File: src/rtl/jtpopeye_ps2_keyrx.sv
// jtpopeye_ps2_keyrx: raw PS/2 keyboard receiver.
// Turns PS/2 clock/data pins into the 11-bit key event word
// {toggle, pressed, extended, code[7:0]} used by the keyboard latch logic.
// Optional build macro JTPOPEYE_PS2_ERRCNT_EN adds err_cnt, a saturating
// count of frame_err pulses.
module jtpopeye_ps2_keyrx #(
    parameter int unsigned FILTER  = 8,
    parameter int unsigned TIMEOUT = 40000
) (
    input  logic        clk,
    input  logic        rst,
    input  logic        ps2_clk,
    input  logic        ps2_data,
    output logic [10:0] ps2_key,
    output logic        key_valid,
    output logic        frame_err
`ifdef JTPOPEYE_PS2_ERRCNT_EN
    ,
    output logic [7:0]  err_cnt
`endif
);

    localparam int unsigned FW = (FILTER > 1) ? $clog2(FILTER) : 1;
    localparam int unsigned WW = $clog2(TIMEOUT + 1);

    localparam logic [FW-1:0] FLT_MAX = FW'(FILTER - 1);
    localparam logic [WW-1:0] WD_MAX  = WW'(TIMEOUT - 1);

    localparam logic [7:0] CODE_EXT   = 8'hE0;
    localparam logic [7:0] CODE_BRK   = 8'hF0;
    localparam logic [7:0] CODE_PAUSE = 8'hE1;
    localparam logic [2:0] PAUSE_SKIP = 3'd7;

    typedef enum logic [1:0] {
        S_IDLE,
        S_DATA,
        S_PARITY,
        S_STOP
    } state_t;

    // Synchroniser stages
    logic clk_s1_q, clk_s2_q;
    logic dat_s1_q, dat_s2_q;

    // Clock filter
    logic [FW-1:0] flt_cnt_q;
    logic          flt_lvl_q;
    logic          fall_d;

    // Frame receiver
    state_t        state_q;
    logic [2:0]    bitcnt_q;
    logic [7:0]    shift_q;
    logic          par_q;
    logic [WW-1:0] wd_q;
    logic          ext_q;
    logic          brk_q;
    logic [2:0]    skip_q;
    logic          frame_good_d;

    // Two-stage synchronisers for both PS/2 lines (idle level is high)
    always_ff @(posedge clk) begin
        if (rst) begin
            clk_s1_q <= 1'b1;
            clk_s2_q <= 1'b1;
            dat_s1_q <= 1'b1;
            dat_s2_q <= 1'b1;
        end else begin
            clk_s1_q <= ps2_clk;
            clk_s2_q <= clk_s1_q;
            dat_s1_q <= ps2_data;
            dat_s2_q <= dat_s1_q;
        end
    end

    // Debounce the PS/2 clock: level flips only after FILTER differing samples
    always_ff @(posedge clk) begin
        if (rst) begin
            flt_cnt_q <= '0;
            flt_lvl_q <= 1'b1;
        end else if (clk_s2_q != flt_lvl_q) begin
            if (flt_cnt_q == FLT_MAX) begin
                flt_cnt_q <= '0;
                flt_lvl_q <= clk_s2_q;
            end else begin
                flt_cnt_q <= flt_cnt_q + FW'(1);
            end
        end else begin
            flt_cnt_q <= '0;
        end
    end

    // Fall strobe is the cycle in which the filtered level is about to go 1->0;
    // the stop frame check uses the data sampled in that same cycle
    always_comb begin
        fall_d       = flt_lvl_q & ~clk_s2_q & (flt_cnt_q == FLT_MAX);
        frame_good_d = dat_s2_q & (^{shift_q, par_q});
    end

    // Frame FSM with watchdog, prefix tracking and registered event outputs
    always_ff @(posedge clk) begin
        if (rst) begin
            state_q   <= S_IDLE;
            bitcnt_q  <= '0;
            shift_q   <= '0;
            par_q     <= 1'b0;
            wd_q      <= '0;
            ext_q     <= 1'b0;
            brk_q     <= 1'b0;
            skip_q    <= '0;
            ps2_key   <= '0;
            key_valid <= 1'b0;
            frame_err <= 1'b0;
        end else begin
            key_valid <= 1'b0;
            frame_err <= 1'b0;

            if (state_q == S_IDLE) begin
                wd_q <= '0;
            end else if (fall_d) begin
                wd_q <= '0;
            end else begin
                wd_q <= wd_q + WW'(1);
            end

            if (state_q != S_IDLE && !fall_d && wd_q == WD_MAX) begin
                state_q   <= S_IDLE;
                frame_err <= 1'b1;
                ext_q     <= 1'b0;
                brk_q     <= 1'b0;
            end else begin
                case (state_q)
                    S_IDLE: begin
                        if (fall_d && !dat_s2_q) begin
                            state_q  <= S_DATA;
                            bitcnt_q <= '0;
                        end
                    end
                    S_DATA: begin
                        if (fall_d) begin
                            shift_q  <= {dat_s2_q, shift_q[7:1]};
                            bitcnt_q <= bitcnt_q + 3'd1;
                            if (bitcnt_q == 3'd7) begin
                                state_q <= S_PARITY;
                            end
                        end
                    end
                    S_PARITY: begin
                        if (fall_d) begin
                            par_q   <= dat_s2_q;
                            state_q <= S_STOP;
                        end
                    end
                    S_STOP: begin
                        if (fall_d) begin
                            state_q <= S_IDLE;
                            if (!frame_good_d) begin
                                frame_err <= 1'b1;
                                ext_q     <= 1'b0;
                                brk_q     <= 1'b0;
                                skip_q    <= '0;
                            end else if (skip_q != '0) begin
                                skip_q <= skip_q - 3'd1;
                            end else begin
                                case (shift_q)
                                    CODE_EXT:   ext_q  <= 1'b1;
                                    CODE_BRK:   brk_q  <= 1'b1;
                                    CODE_PAUSE: skip_q <= PAUSE_SKIP;
                                    default: begin
                                        ps2_key   <= {~ps2_key[10], ~brk_q, ext_q, shift_q};
                                        key_valid <= 1'b1;
                                        ext_q     <= 1'b0;
                                        brk_q     <= 1'b0;
                                    end
                                endcase
                            end
                        end
                    end
                    default: state_q <= S_IDLE;
                endcase
            end
        end
    end

`ifdef JTPOPEYE_PS2_ERRCNT_EN
    // Saturating count of frame errors
    always_ff @(posedge clk) begin
        if (rst) begin
            err_cnt <= '0;
        end else if (frame_err && err_cnt != 8'hFF) begin
            err_cnt <= err_cnt + 8'd1;
        end
    end
`else
    // No error counter in this build
`endif

endmodule
File: config.mk
export PLATFORM = ihp-sg13g2
export DESIGN_NAME = jtpopeye_ps2_keyrx
export DESIGN_NICKNAME = d
export VERILOG_FILES = /design/src/rtl/jtpopeye_ps2_keyrx.sv
export SDC_FILE = /design/constraint.sdc
export NUM_CORES = 1
export LEC_CHECK = 0
export BUFFER_PORTS_ARGS = -buffer_cell sg13g2_buf_2
export CAP_MARGIN = 15
export CORE_MARGIN = 20
export CORE_UTILIZATION = 50
export CTS_CLUSTER_SIZE = 4
export DETAILED_ROUTE_END_ITERATION = 16
export PLACE_DENSITY = 0.7
export SYNTH_ARGS = -nofsm -noshare
export SYNTH_HDL_FRONTEND = slang
export SYNTH_SLANG_ARGS = --single-unit
File: constraint.sdc
create_clock -name clk -period 1.8 [get_ports clk]
set_input_delay 0.36 -clock clk [delete_from_list [all_inputs] [get_ports clk]]
set_output_delay 0.36 -clock clk [all_outputs]
set_load 0.005 [all_outputs]
==> impl_metrics.env, run 1 <==
export IMPL_synthFlopType="dfrbpq_1"
export IMPL_worst_pin_slew_ns=0.3100
export IMPL_instances_no_fill=386
export IMPL_diodes=0
export IMPL_fin_nets=392
export IMPL_via_per_inst=5.339
export IMPL_routedWlPerCell_microns=19.00
export IMPL_dieArea_sq_mm=0.01989
export IMPL_synth_cell_type_count=30
export IMPL_post_route_util_pct=58.35
export IMPL_coreArea_sq_mm=0.009907
export IMPL_drt_iter0_markers=122
export IMPL_yosysTopAreaCell="dfrbpq_1"
export IMPL_ir_drop_mv=3.229
export IMPL_hold_viol_final=0
export IMPL_worstPathMaxFanout=8
export IMPL_slew_violations=0
export IMPL_grt_pass1_vias=2068
export IMPL_hold_class="input pin to flop"
export IMPL_ys_ff_latch=56
export IMPL_p_per_area_mw_per_mm2=370.5
export IMPL_synthTopCellsByArea="dfrbpq_1 (54%), nand2_1 (6.1%), a21oi_1 (5.0%)"
export IMPL_ant_nets=0
export IMPL_end_kind="flop"
export IMPL_critPathKind="flop to flop"
export IMPL_num_tap_cells=0
export IMPL_cts_tree="done"
export IMPL_netlist_area_leader_share_pct=53.77
export IMPL_outcome="finished clean"
export IMPL_fin_skew_ns=0.006377
export IMPL_fin_crit_ns=1.555
export IMPL_avgSynthCellArea_sq_um=16.78
export IMPL_worstPathArrival_ns=1.67
export IMPL_overflow=0
export IMPL_start_kind="flop"
export IMPL_post_route_period_util_pct=86.40
export IMPL_critPathRequiredTime_ns=1.91
export IMPL_maxSlewHeadroom_pct=87.64
export IMPL_post_cts_resized=0
export IMPL_drc=0
export IMPL_cts_sinks=56
export IMPL_cts_root_buf="buf_4"
export IMPL_pin_count=17
export IMPL_holdBufCountCts=0
export IMPL_power_leakage_uw=0.2733
export IMPL_cts_buffers=9
export IMPL_die_h_microns=141.0
export IMPL_dp_cells=377
export IMPL_rsz0062_at_grt="no"
export IMPL_drive_gt1_share_pct=7.254
export IMPL_clock_latency_ns=0.24
export IMPL_cap_violations=0
export IMPL_grt_pass1_wl_microns=12090
export IMPL_syn_inst=304
export IMPL_port_buffers=16
export IMPL_yosys_warnings=1
export IMPL_die_w_microns=141.0
export IMPL_drv_fanout=0
export IMPL_routed_wl_microns=7335
export IMPL_htreeDepth=3
export IMPL_synth_cell_area_sq_mm=0.005102
export IMPL_grt_max_degree=9
export IMPL_clock_fmax_mhz=643.0
export IMPL_hpwl_microns=5652
export IMPL_vias=2061
export IMPL_fin_tns_setup_ns=0
export IMPL_grt_use_total_pct=5.384
export IMPL_start_util_pct=51.50
export IMPL_gp_congestion=0.4605
export IMPL_syn2layout_area_growth_pct=13.30
export IMPL_ys_seq_area_share_pct=53.77
export IMPL_num_rows=26
export IMPL_antenna_found_initial=0
export IMPL_clk_pin_slew_ns=0.05
export IMPL_setup_violations=0
export IMPL_dr_pass1_iters=4
export IMPL_ctsLongestPathBuffers=2
export IMPL_post_cts_setup_buffers=0
## metal layers
layer / GRT usage [%] / vias to the layer above / routed length [microns]
Metal5: 0 / - / 0
Metal4: 0 / 0 / 103
Metal3: 7.749 / 22 / 2952
Metal2: 14.68 / 873 / 4278
Metal1: - / 1166 / -
## metrics by stage
step                hold WS [ns]  area, sq um  setup WS, ns  total power (uW)
floorplan                 0.2626         5501        0.5207              1718
global placement          0.2708         5650        0.3377              1725
detailed placement        0.2741         5650        0.2588              1725
CTS                       0.2685         5781        0.2466              2156
global route              0.2524         5781        0.1131              2204
finish                    0.2762         5781        0.2449              2142
## layout make-up
class | count | area [sq um]
flip-flops and latches | 56 | 2743
fillers | 562 | 4126
repair buffers | 31 | 254.0
inverters | 9 | 48.99
clock buffers | 9 | 130.6
tie cells | 56 | 406.4
multi-input cells | 225 | 2197
## cell usage in the layout, fill, tap and decap left out, types with 6 or more instances in the layout
cell	synthesis	final
nand3_1	10	10
a21oi_1	28	28
nand4_1	8	8
nand2b_1	16	16
nor3_1	8	8
tiehi	1	56
buf_2	2	16
buf_1	10	15
xnor2_1	15	15
dfrbpq_1	56	56
inv_1	9	9
nand2_1	43	43
xor2_1	12	12
buf_4	1	9
mux2_1	6	6
or2_1	14	14
o21ai_1	9	9
nor2_1	31	31
## cell usage after synthesis (4+ instances only)
| library cell | n |
|---|---|
| a21oi_1 | 28 |
| and2_1 | 4 |
| buf_1 | 10 |
| dfrbpq_1 | 56 |
| inv_1 | 9 |
| mux2_1 | 6 |
| nand2_1 | 43 |
| nand2b_1 | 16 |
| nand3_1 | 10 |
| nand4_1 | 8 |
| nor2_1 | 31 |
| nor2b_1 | 4 |
| nor3_1 | 8 |
| nor4_1 | 4 |
| o21ai_1 | 9 |
| or2_1 | 14 |
| xnor2_1 | 15 |
| xor2_1 | 12 |
## state kept, by name, summed over array words and instances, names as in the netlist
register   cells
ps2_key       11
shift_q        8
ext_q          1
flt_cnt_q      3
frame_err      1
clk_s1_q       1
flt_lvl_q      1
par_q          1
skip_q         3
wd_q          16
dat_s1_q       1
dat_s2_q       1
bitcnt_q       3
state_q        2
brk_q          1
clk_s2_q       1
key_valid      1
## cells by family (layout without fill, tap and decap cells)
| logic type | after synthesis | count (layout) | synth area share, % |
|---|---|---|---|
| compound gates | 39 | 39 | 7.041 |
| xor+xnor | 27 | 27 | 7.681 |
| buf+inv | 22 | 49 | 3.023 |
| flops | 56 | 56 | 53.77 |
| mux | 6 | 6 | 2.134 |
| other cells | 1 | 56 | 0.1422 |
| simple gates | 153 | 153 | 26.21 |
## worst paths after layout
check	startpoint	to	slack, ns	cells past startpoint
hold reg to reg	flt_cnt_q[0]	flt_cnt_q[0]	0.29	1
setup / recovery	skip_q[0]	ps2_key[3]	0.24	7
setup reg to reg	skip_q[0]	ps2_key[3]	0.24	7
hold / removal	rst	bitcnt_q[1]	0.28	2
## power breakdown
part	internal [uW]	switching [uW]	total, uW
Sequential	1670	1.94	1670
Combinational	6.58	25.3	31.9
Clock	184	254	439
## critical path, cell delays in order (launching register included)
cell	delay, ns
dfrbpq_1	0.21
or3_1	0.22
nor4_2	0.26
nand4_1	0.16
mux2_1	0.22
buf_1	0.16
nand2b_1	0.11
a21oi_1	0.08
(Power assumes the default switching activity.)
==> run 2, diff against run 1 <==
--- a/config.mk
+++ b/config.mk
@@ -11,7 +11,7 @@
 export CORE_UTILIZATION = 50
 export CTS_CLUSTER_SIZE = 4
 export DETAILED_ROUTE_END_ITERATION = 16
-export PLACE_DENSITY = 0.7
+export PLACE_DENSITY = 0.8
 export SYNTH_ARGS = -nofsm -noshare
 export SYNTH_HDL_FRONTEND = slang
 export SYNTH_SLANG_ARGS = --single-unit
==> run 2 against run 1 <==
Net effect: sequential power about the same; cell area increased by 0.13%; clock skew decreased by 0.0030 ns; flip-flop and latch count unchanged; fmax increased by 4.3%; setup slack improved by 0.065 ns; via count increased by 2.6%; hold slack improved by 0.0042 ns; non-clock buffer count increased by 1; critical endpoint is now ps2_key[0]; largest cell class unchanged; highest routed layer unchanged.
==> impl_metrics.env, run 2 (synthesized netlist as in run 1, its figures left out) <==
export IMPL_dieArea_sq_mm=0.01989
export IMPL_drc=0
export IMPL_slew_violations=0
export IMPL_clock_fmax_mhz=670.9
export IMPL_routed_wl_microns=7151
export IMPL_setup_violations=0
export IMPL_fin_nets=393
export IMPL_reg_top3="wd_q x16, ps2_key x11, shift_q x8"
export IMPL_ctsLongestPathBuffers=2
export IMPL_fin_crit_ns=1.491
export IMPL_start_util_pct=51.50
export IMPL_p_per_area_mw_per_mm2=370.6
export IMPL_combPwrFrac_pct=1.5
export IMPL_mostFrequentLayoutCells="dfrbpq_1 (56), tiehi (56), nand2_1 (43), nor2_1 (31), a21oi_1 (28)"
export IMPL_drv_fanout=0
export IMPL_grt_max_degree=9
export IMPL_drive_gt1_share_pct=7.235
export IMPL_end_kind="flop"
export IMPL_die_h_microns=141.0
export IMPL_worstPathArrival_ns=1.61
export IMPL_worstPathMaxFanout=8
export IMPL_critPathTopFamily="XOR/XNOR gates"
export IMPL_diodes=0
export IMPL_pin_count=17
export IMPL_syn2layout_area_growth_pct=13.44
export IMPL_fin_tns_setup_ns=0
export IMPL_clock_latency_ns=0.24
export IMPL_critPathKind="flop to flop"
export IMPL_p_seq_share_pct=77.9
export IMPL_holdBufCountCts=0
export IMPL_fill_cells=537
export IMPL_instances_no_fill=387
export IMPL_cts_tree="done"
export IMPL_num_tap_cells=0
export IMPL_p_total_uw=2145
export IMPL_internal_power_uw=1860
export IMPL_num_rows=26
export IMPL_grt_use_total_pct=5.508
export IMPL_metal2_length_microns=3998
export IMPL_crit_path_cell_trace="xnor2_1 > xnor2_1 > xnor2_1 > mux2_1 > buf_1 > buf_1 > nand2_1 > a21oi_1"
export IMPL_post_route_period_util_pct=82.81
export IMPL_antenna_found_initial=0
export IMPL_p_switching_uw=285.3
export IMPL_wl_metal3_microns=3025
export IMPL_coreArea_sq_mm=0.009907
export IMPL_hold_viol_final=0
export IMPL_vias=2114
export IMPL_critical_path_depth=8
export IMPL_grt_pass1_wl_microns=12410
export IMPL_cts_root_buf="buf_4"
export IMPL_power_leakage_uw=0.2750
export IMPL_routedWlPerCell_microns=18.48
export IMPL_dp_cells=378
export IMPL_clockPowerShare_pct=20.6
export IMPL_hold_ws_ns=0.2804
export IMPL_cp_common_cell="xnor2_1"
export IMPL_die_w_microns=141.0
export IMPL_port_buffers=16
export IMPL_multi_input_area_sq_mm=0.002197
export IMPL_maxSlewHeadroom_pct=87.75
export IMPL_cp_num_buf_inv=2
export IMPL_overflow=0
export IMPL_via_per_inst=5.463
export IMPL_gp_congestion=0.4589
export IMPL_clk_pin_slew_ns=0.05
export IMPL_cap_violations=0
export IMPL_worst_pin_slew_ns=0.3072
export IMPL_wl_metal4_microns=127
export IMPL_critPathRequiredTime_ns=1.92
export IMPL_post_cts_resized=0
export IMPL_drt_iter0_markers=143
export IMPL_fin_skew_ns=0.003400
export IMPL_htreeDepth=3
export IMPL_slowest_delay_ns=0.26
export IMPL_dr_pass1_iters=4
export IMPL_cts_buffers=9
export IMPL_top_register="wd_q"
export IMPL_ir_drop_mv=2.202
export IMPL_regArea_sq_mm=0.002743
export IMPL_slowest_stage="dfrbpq_1"
export IMPL_hpwl_microns=5531
export IMPL_rsz0062_at_grt="no"
export IMPL_r2r_worst_path_cells=8
export IMPL_largest_reg_flops=16
export IMPL_outcome="finished clean"
export IMPL_start_kind="flop"
export IMPL_holdPathStages=2
export IMPL_cts_sinks=56
export IMPL_ant_nets=0
export IMPL_post_cts_setup_buffers=0
export IMPL_netSwitchingFraction_pct=13.30
export IMPL_hold_class="input pin to flop"
export IMPL_grt_pass1_vias=2210
==> run 2: per-layer routing <==
metal / global-route usage, % / share of wire [%] / up-vias
Metal1: - / - / 1165
Metal2: 14.78 / 56 / 916
Metal3: 8.107 / 42 / 33
Metal4: 0 / 1.8 / 0
Metal5: 0 / 0 / -
==> run 2: worst paths after layout <==
check	startpoint	end	slack, ns
worst max register to register	shift_q[0]	ps2_key[0]	0.31
worst min-delay path	ps2_clk	clk_s1_q	0.28
worst max-delay path	shift_q[0]	ps2_key[0]	0.31
worst min register to register	clk_s1_q	clk_s2_q	0.29
==> run 2: layout make-up <==
cell class,count,share of cell area (%)
Clock buffer,9,2.257
Sequential cell,56,47.40
Inverter,9,0.8464
Timing Repair Buffer,32,4.514
Multi-Input combinational cell,225,37.96
Tie cell,56,7.022
==> run 2: power groups by stage <==
stage / logic, uW / registers, uW / clock network, uW
finish: 32.3 / 1670 / 442
global route: 37.7 / 1670 / 501
CTS: 30.2 / 1670 / 457
detailed placement: 30.1 / 1690 / 0
global placement: 29.7 / 1690 / 0
floorplan: 23.6 / 1690 / 0
==> run 2: worst reg2reg max path, delay by kind of cell (launching register included) <==
| kind | cells | stage delay (ns) |
|---|---|---|
| mux | 1 | 0.20 |
| simple gates | 1 | 0.07 |
| xor+xnor | 3 | 0.48 |
| compound gates | 1 | 0.06 |
| buf+inv | 2 | 0.29 |
| flops | 1 | 0.26 |
==> run 2: stage by stage <==
step	util, %	area (sq um)	worst slack, ns
finish	58.42	5788	0.3095
global route	58.42	5788	0.1454
CTS	58.42	5788	0.3099
detailed placement	57.11	5657	0.3319
global placement	57.11	5657	0.3508
floorplan	-	5501	0.5207
==> run 3, diff against run 2 <==
==> constraint.sdc (replaced) <==
create_clock -name clk -period 1.4 [get_ports clk]
set_input_delay 0.28 -clock clk [delete_from_list [all_inputs] [get_ports clk]]
set_output_delay 0.28 -clock clk [all_outputs]
set_load 0.005 [all_outputs]
==> run 3 against run 2 <==
Net effect: first-iteration DRC count decreased by 34%; power increased by 28%; global-route usage decreased by 0.18 points; critical path depth unchanged; setup slack got worse by 0.23 ns; largest cell class unchanged; combinational power increased by 30%; via count increased by 0.99%; sequential power increased by 29%; register-to-register slack got worse by 0.23 ns; final cell count increased by 5.4%; utilization increased by 2.0 points; clock power increased by 24%.
==> impl_metrics.env, run 3 (synthesized netlist as in run 1, its figures left out) <==
export IMPL_ant_nets=0
export IMPL_outcome="finished clean"
export IMPL_pin_count=17
export IMPL_mostFrequentLayoutCells="tiehi (56), dfrbpq_1 (50), nand2_1 (43), nor2_1 (31), buf_1 (29)"
export IMPL_die_w_microns=141.0
export IMPL_drive_gt1_share_pct=10.54
export IMPL_instances_no_fill=408
export IMPL_diodes=0
export IMPL_grt_pass1_wl_microns=12070
export IMPL_netSwitchingFraction_pct=12.65
export IMPL_htreeDepth=3
export IMPL_largest_reg_flops=16
export IMPL_grt_pass1_vias=2136
export IMPL_gp_congestion=0.4604
export IMPL_crit_start="skip_q[1]"
export IMPL_antenna_found_initial=0
export IMPL_drt_iter0_markers=95
export IMPL_cts_sinks=56
export IMPL_cp_num_buf_inv=2
export IMPL_cts_tree="done"
export IMPL_clockPowerShare_pct=20.0
export IMPL_drv_fanout=0
export IMPL_p_per_area_mw_per_mm2=458.0
export IMPL_critPathRequiredTime_ns=1.51
export IMPL_coreArea_sq_mm=0.009907
export IMPL_regArea_sq_mm=0.002754
export IMPL_hold_ws_ns=0.2149
export IMPL_grt_use_total_pct=5.323
export IMPL_clock_fmax_mhz=759.9
export IMPL_dp_slack_ns=-0.01180
export IMPL_die_h_microns=141.0
export IMPL_reg_top3="wd_q x16, ps2_key x11, shift_q x8"
export IMPL_start_kind="flop"
export IMPL_dr_pass1_iters=6
export IMPL_hold_class="input pin to flop"
export IMPL_crit_path_cell_trace="or3_1 > nor4_2 > nand4_1 > mux2_1 > buf_2 > buf_2 > nand2_1 > a21oi_1"
export IMPL_worst_pin_slew_ns=0.2413
export IMPL_fin_skew_ns=0.004148
export IMPL_syn2layout_area_growth_pct=17.25
export IMPL_cp_common_cell="buf_2"
export IMPL_start_util_pct=51.50
export IMPL_setup_violations=0
export IMPL_p_seq_share_pct=78.5
export IMPL_multi_input_area_sq_mm=0.002199
export IMPL_p_total_uw=2740
export IMPL_fill_cells=531
export IMPL_hpwl_microns=5696
export IMPL_worstPathArrival_ns=1.42
export IMPL_maxSlewHeadroom_pct=90.38
export IMPL_dp_cells=392
export IMPL_rsz0062_at_grt="yes"
export IMPL_vias=2135
export IMPL_ctsLongestPathBuffers=2
export IMPL_num_rows=26
export IMPL_num_tap_cells=0
export IMPL_overflow=0
export IMPL_cap_violations=0
export IMPL_critPathTopFamily="simple AND/OR/NAND/NOR gates"
export IMPL_fin_crit_ns=1.316
export IMPL_ir_drop_mv=6.921
export IMPL_p_switching_uw=346.5
export IMPL_grt_max_degree=9
export IMPL_combPwrFrac_pct=1.5
export IMPL_slowest_delay_ns=0.22
export IMPL_worstPathMaxFanout=8
export IMPL_dieArea_sq_mm=0.01989
export IMPL_clk_pin_slew_ns=0.05
export IMPL_final_common_cell="tiehi"
export IMPL_slew_violations=0
export IMPL_cts_root_buf="buf_4"
export IMPL_routed_wl_microns=7325
export IMPL_critical_path_reg2reg_startpoint="skip_q[1]"
export IMPL_top_register="wd_q"
export IMPL_critPathKind="flop to flop"
export IMPL_end_kind="flop"
export IMPL_fin_nets=414
export IMPL_power_leakage_uw=0.2659
export IMPL_clock_latency_ns=0.23
export IMPL_cts_buffers=9
export IMPL_fin_ws_ns=0.08398
export IMPL_post_route_period_util_pct=94.00
export IMPL_routedWlPerCell_microns=17.95
export IMPL_internal_power_uw=2393
export IMPL_port_buffers=16
export IMPL_via_per_inst=5.233
export IMPL_hold_viol_final=0
export IMPL_slowest_stage="nor4_2"
export IMPL_drc=0
export IMPL_post_route_util_pct=60.38
export IMPL_hp_start="ps2_clk"
run 3: changes by cell type in the layout (fill, tap and decap cells not counted):
| cell | delta |
|---|---|
| buf_1 | +13 |
| buf_2 | +7 |
| dfrbpq_1 | -6 |
| dfrbpq_2 | +6 |
| and4_1 | -1 |
| and4_2 | +1 |
| buf_8 | +1 |
run 3: final timing paths:
check | end | slack [ns] | depth (start not counted)
max | ps2_key[7] | 0.08 | 8
min reg2reg | flt_cnt_q[0] | 0.29 | 1
max reg2reg | ps2_key[7] | 0.08 | 8
min | clk_s1_q | 0.21 | 2
run 3: cell type report:
| cell class | instances | share of cell area (%) |
|---|---|---|
| Clock buffer | 9 | 2.184 |
| Timing Repair Buffer | 53 | 7.401 |
| Sequential cell | 56 | 46.04 |
| Inverter | 9 | 0.8189 |
| Multi-Input combinational cell | 225 | 36.76 |
| Tie cell | 56 | 6.794 |
run 3: per-layer routing:
metal | GRT usage, % | routed length, microns | vias to the layer above
Metal5 | 0 | 0 | -
Metal2 | 14.04 | 4322 | 896
Metal1 | - | - | 1209
Metal4 | 0 | 86 | 0
Metal3 | 8.017 | 2916 | 30
run 3: power by group through the flow:
stage               logic [uW]  clock network, uW  registers (uW)
floorplan                 30.3                  0            2180
global placement          38.6                  0            2180
global route              49.1                625            2150
CTS                       39.4                571            2150
detailed placement        39.2                  0            2180
finish                    42.1                548            2150
run 3: through the flow:
stage                TNS, ns  area, sq um
floorplan                  0         5501
global placement           0         5779
detailed placement  -0.01983         5779
CTS                        0         5910
global route        -0.03311         5982
finish                     0         5982
run 3: timing repair:
action,CTS,global route
setup buffers,0,7
pin swaps,1,10
hold buffers,0,0
resized for setup,0,11
endpoints found under the setup margin,4,23
run 3: worst register-to-register path: stages (launching register included):
cell,delay [ns]
dfrbpq_1,0.20
or3_1,0.17
nor4_2,0.22
nand4_1,0.15
mux2_1,0.15
buf_2,0.11
buf_2,0.10
nand2_1,0.04
a21oi_1,0.06
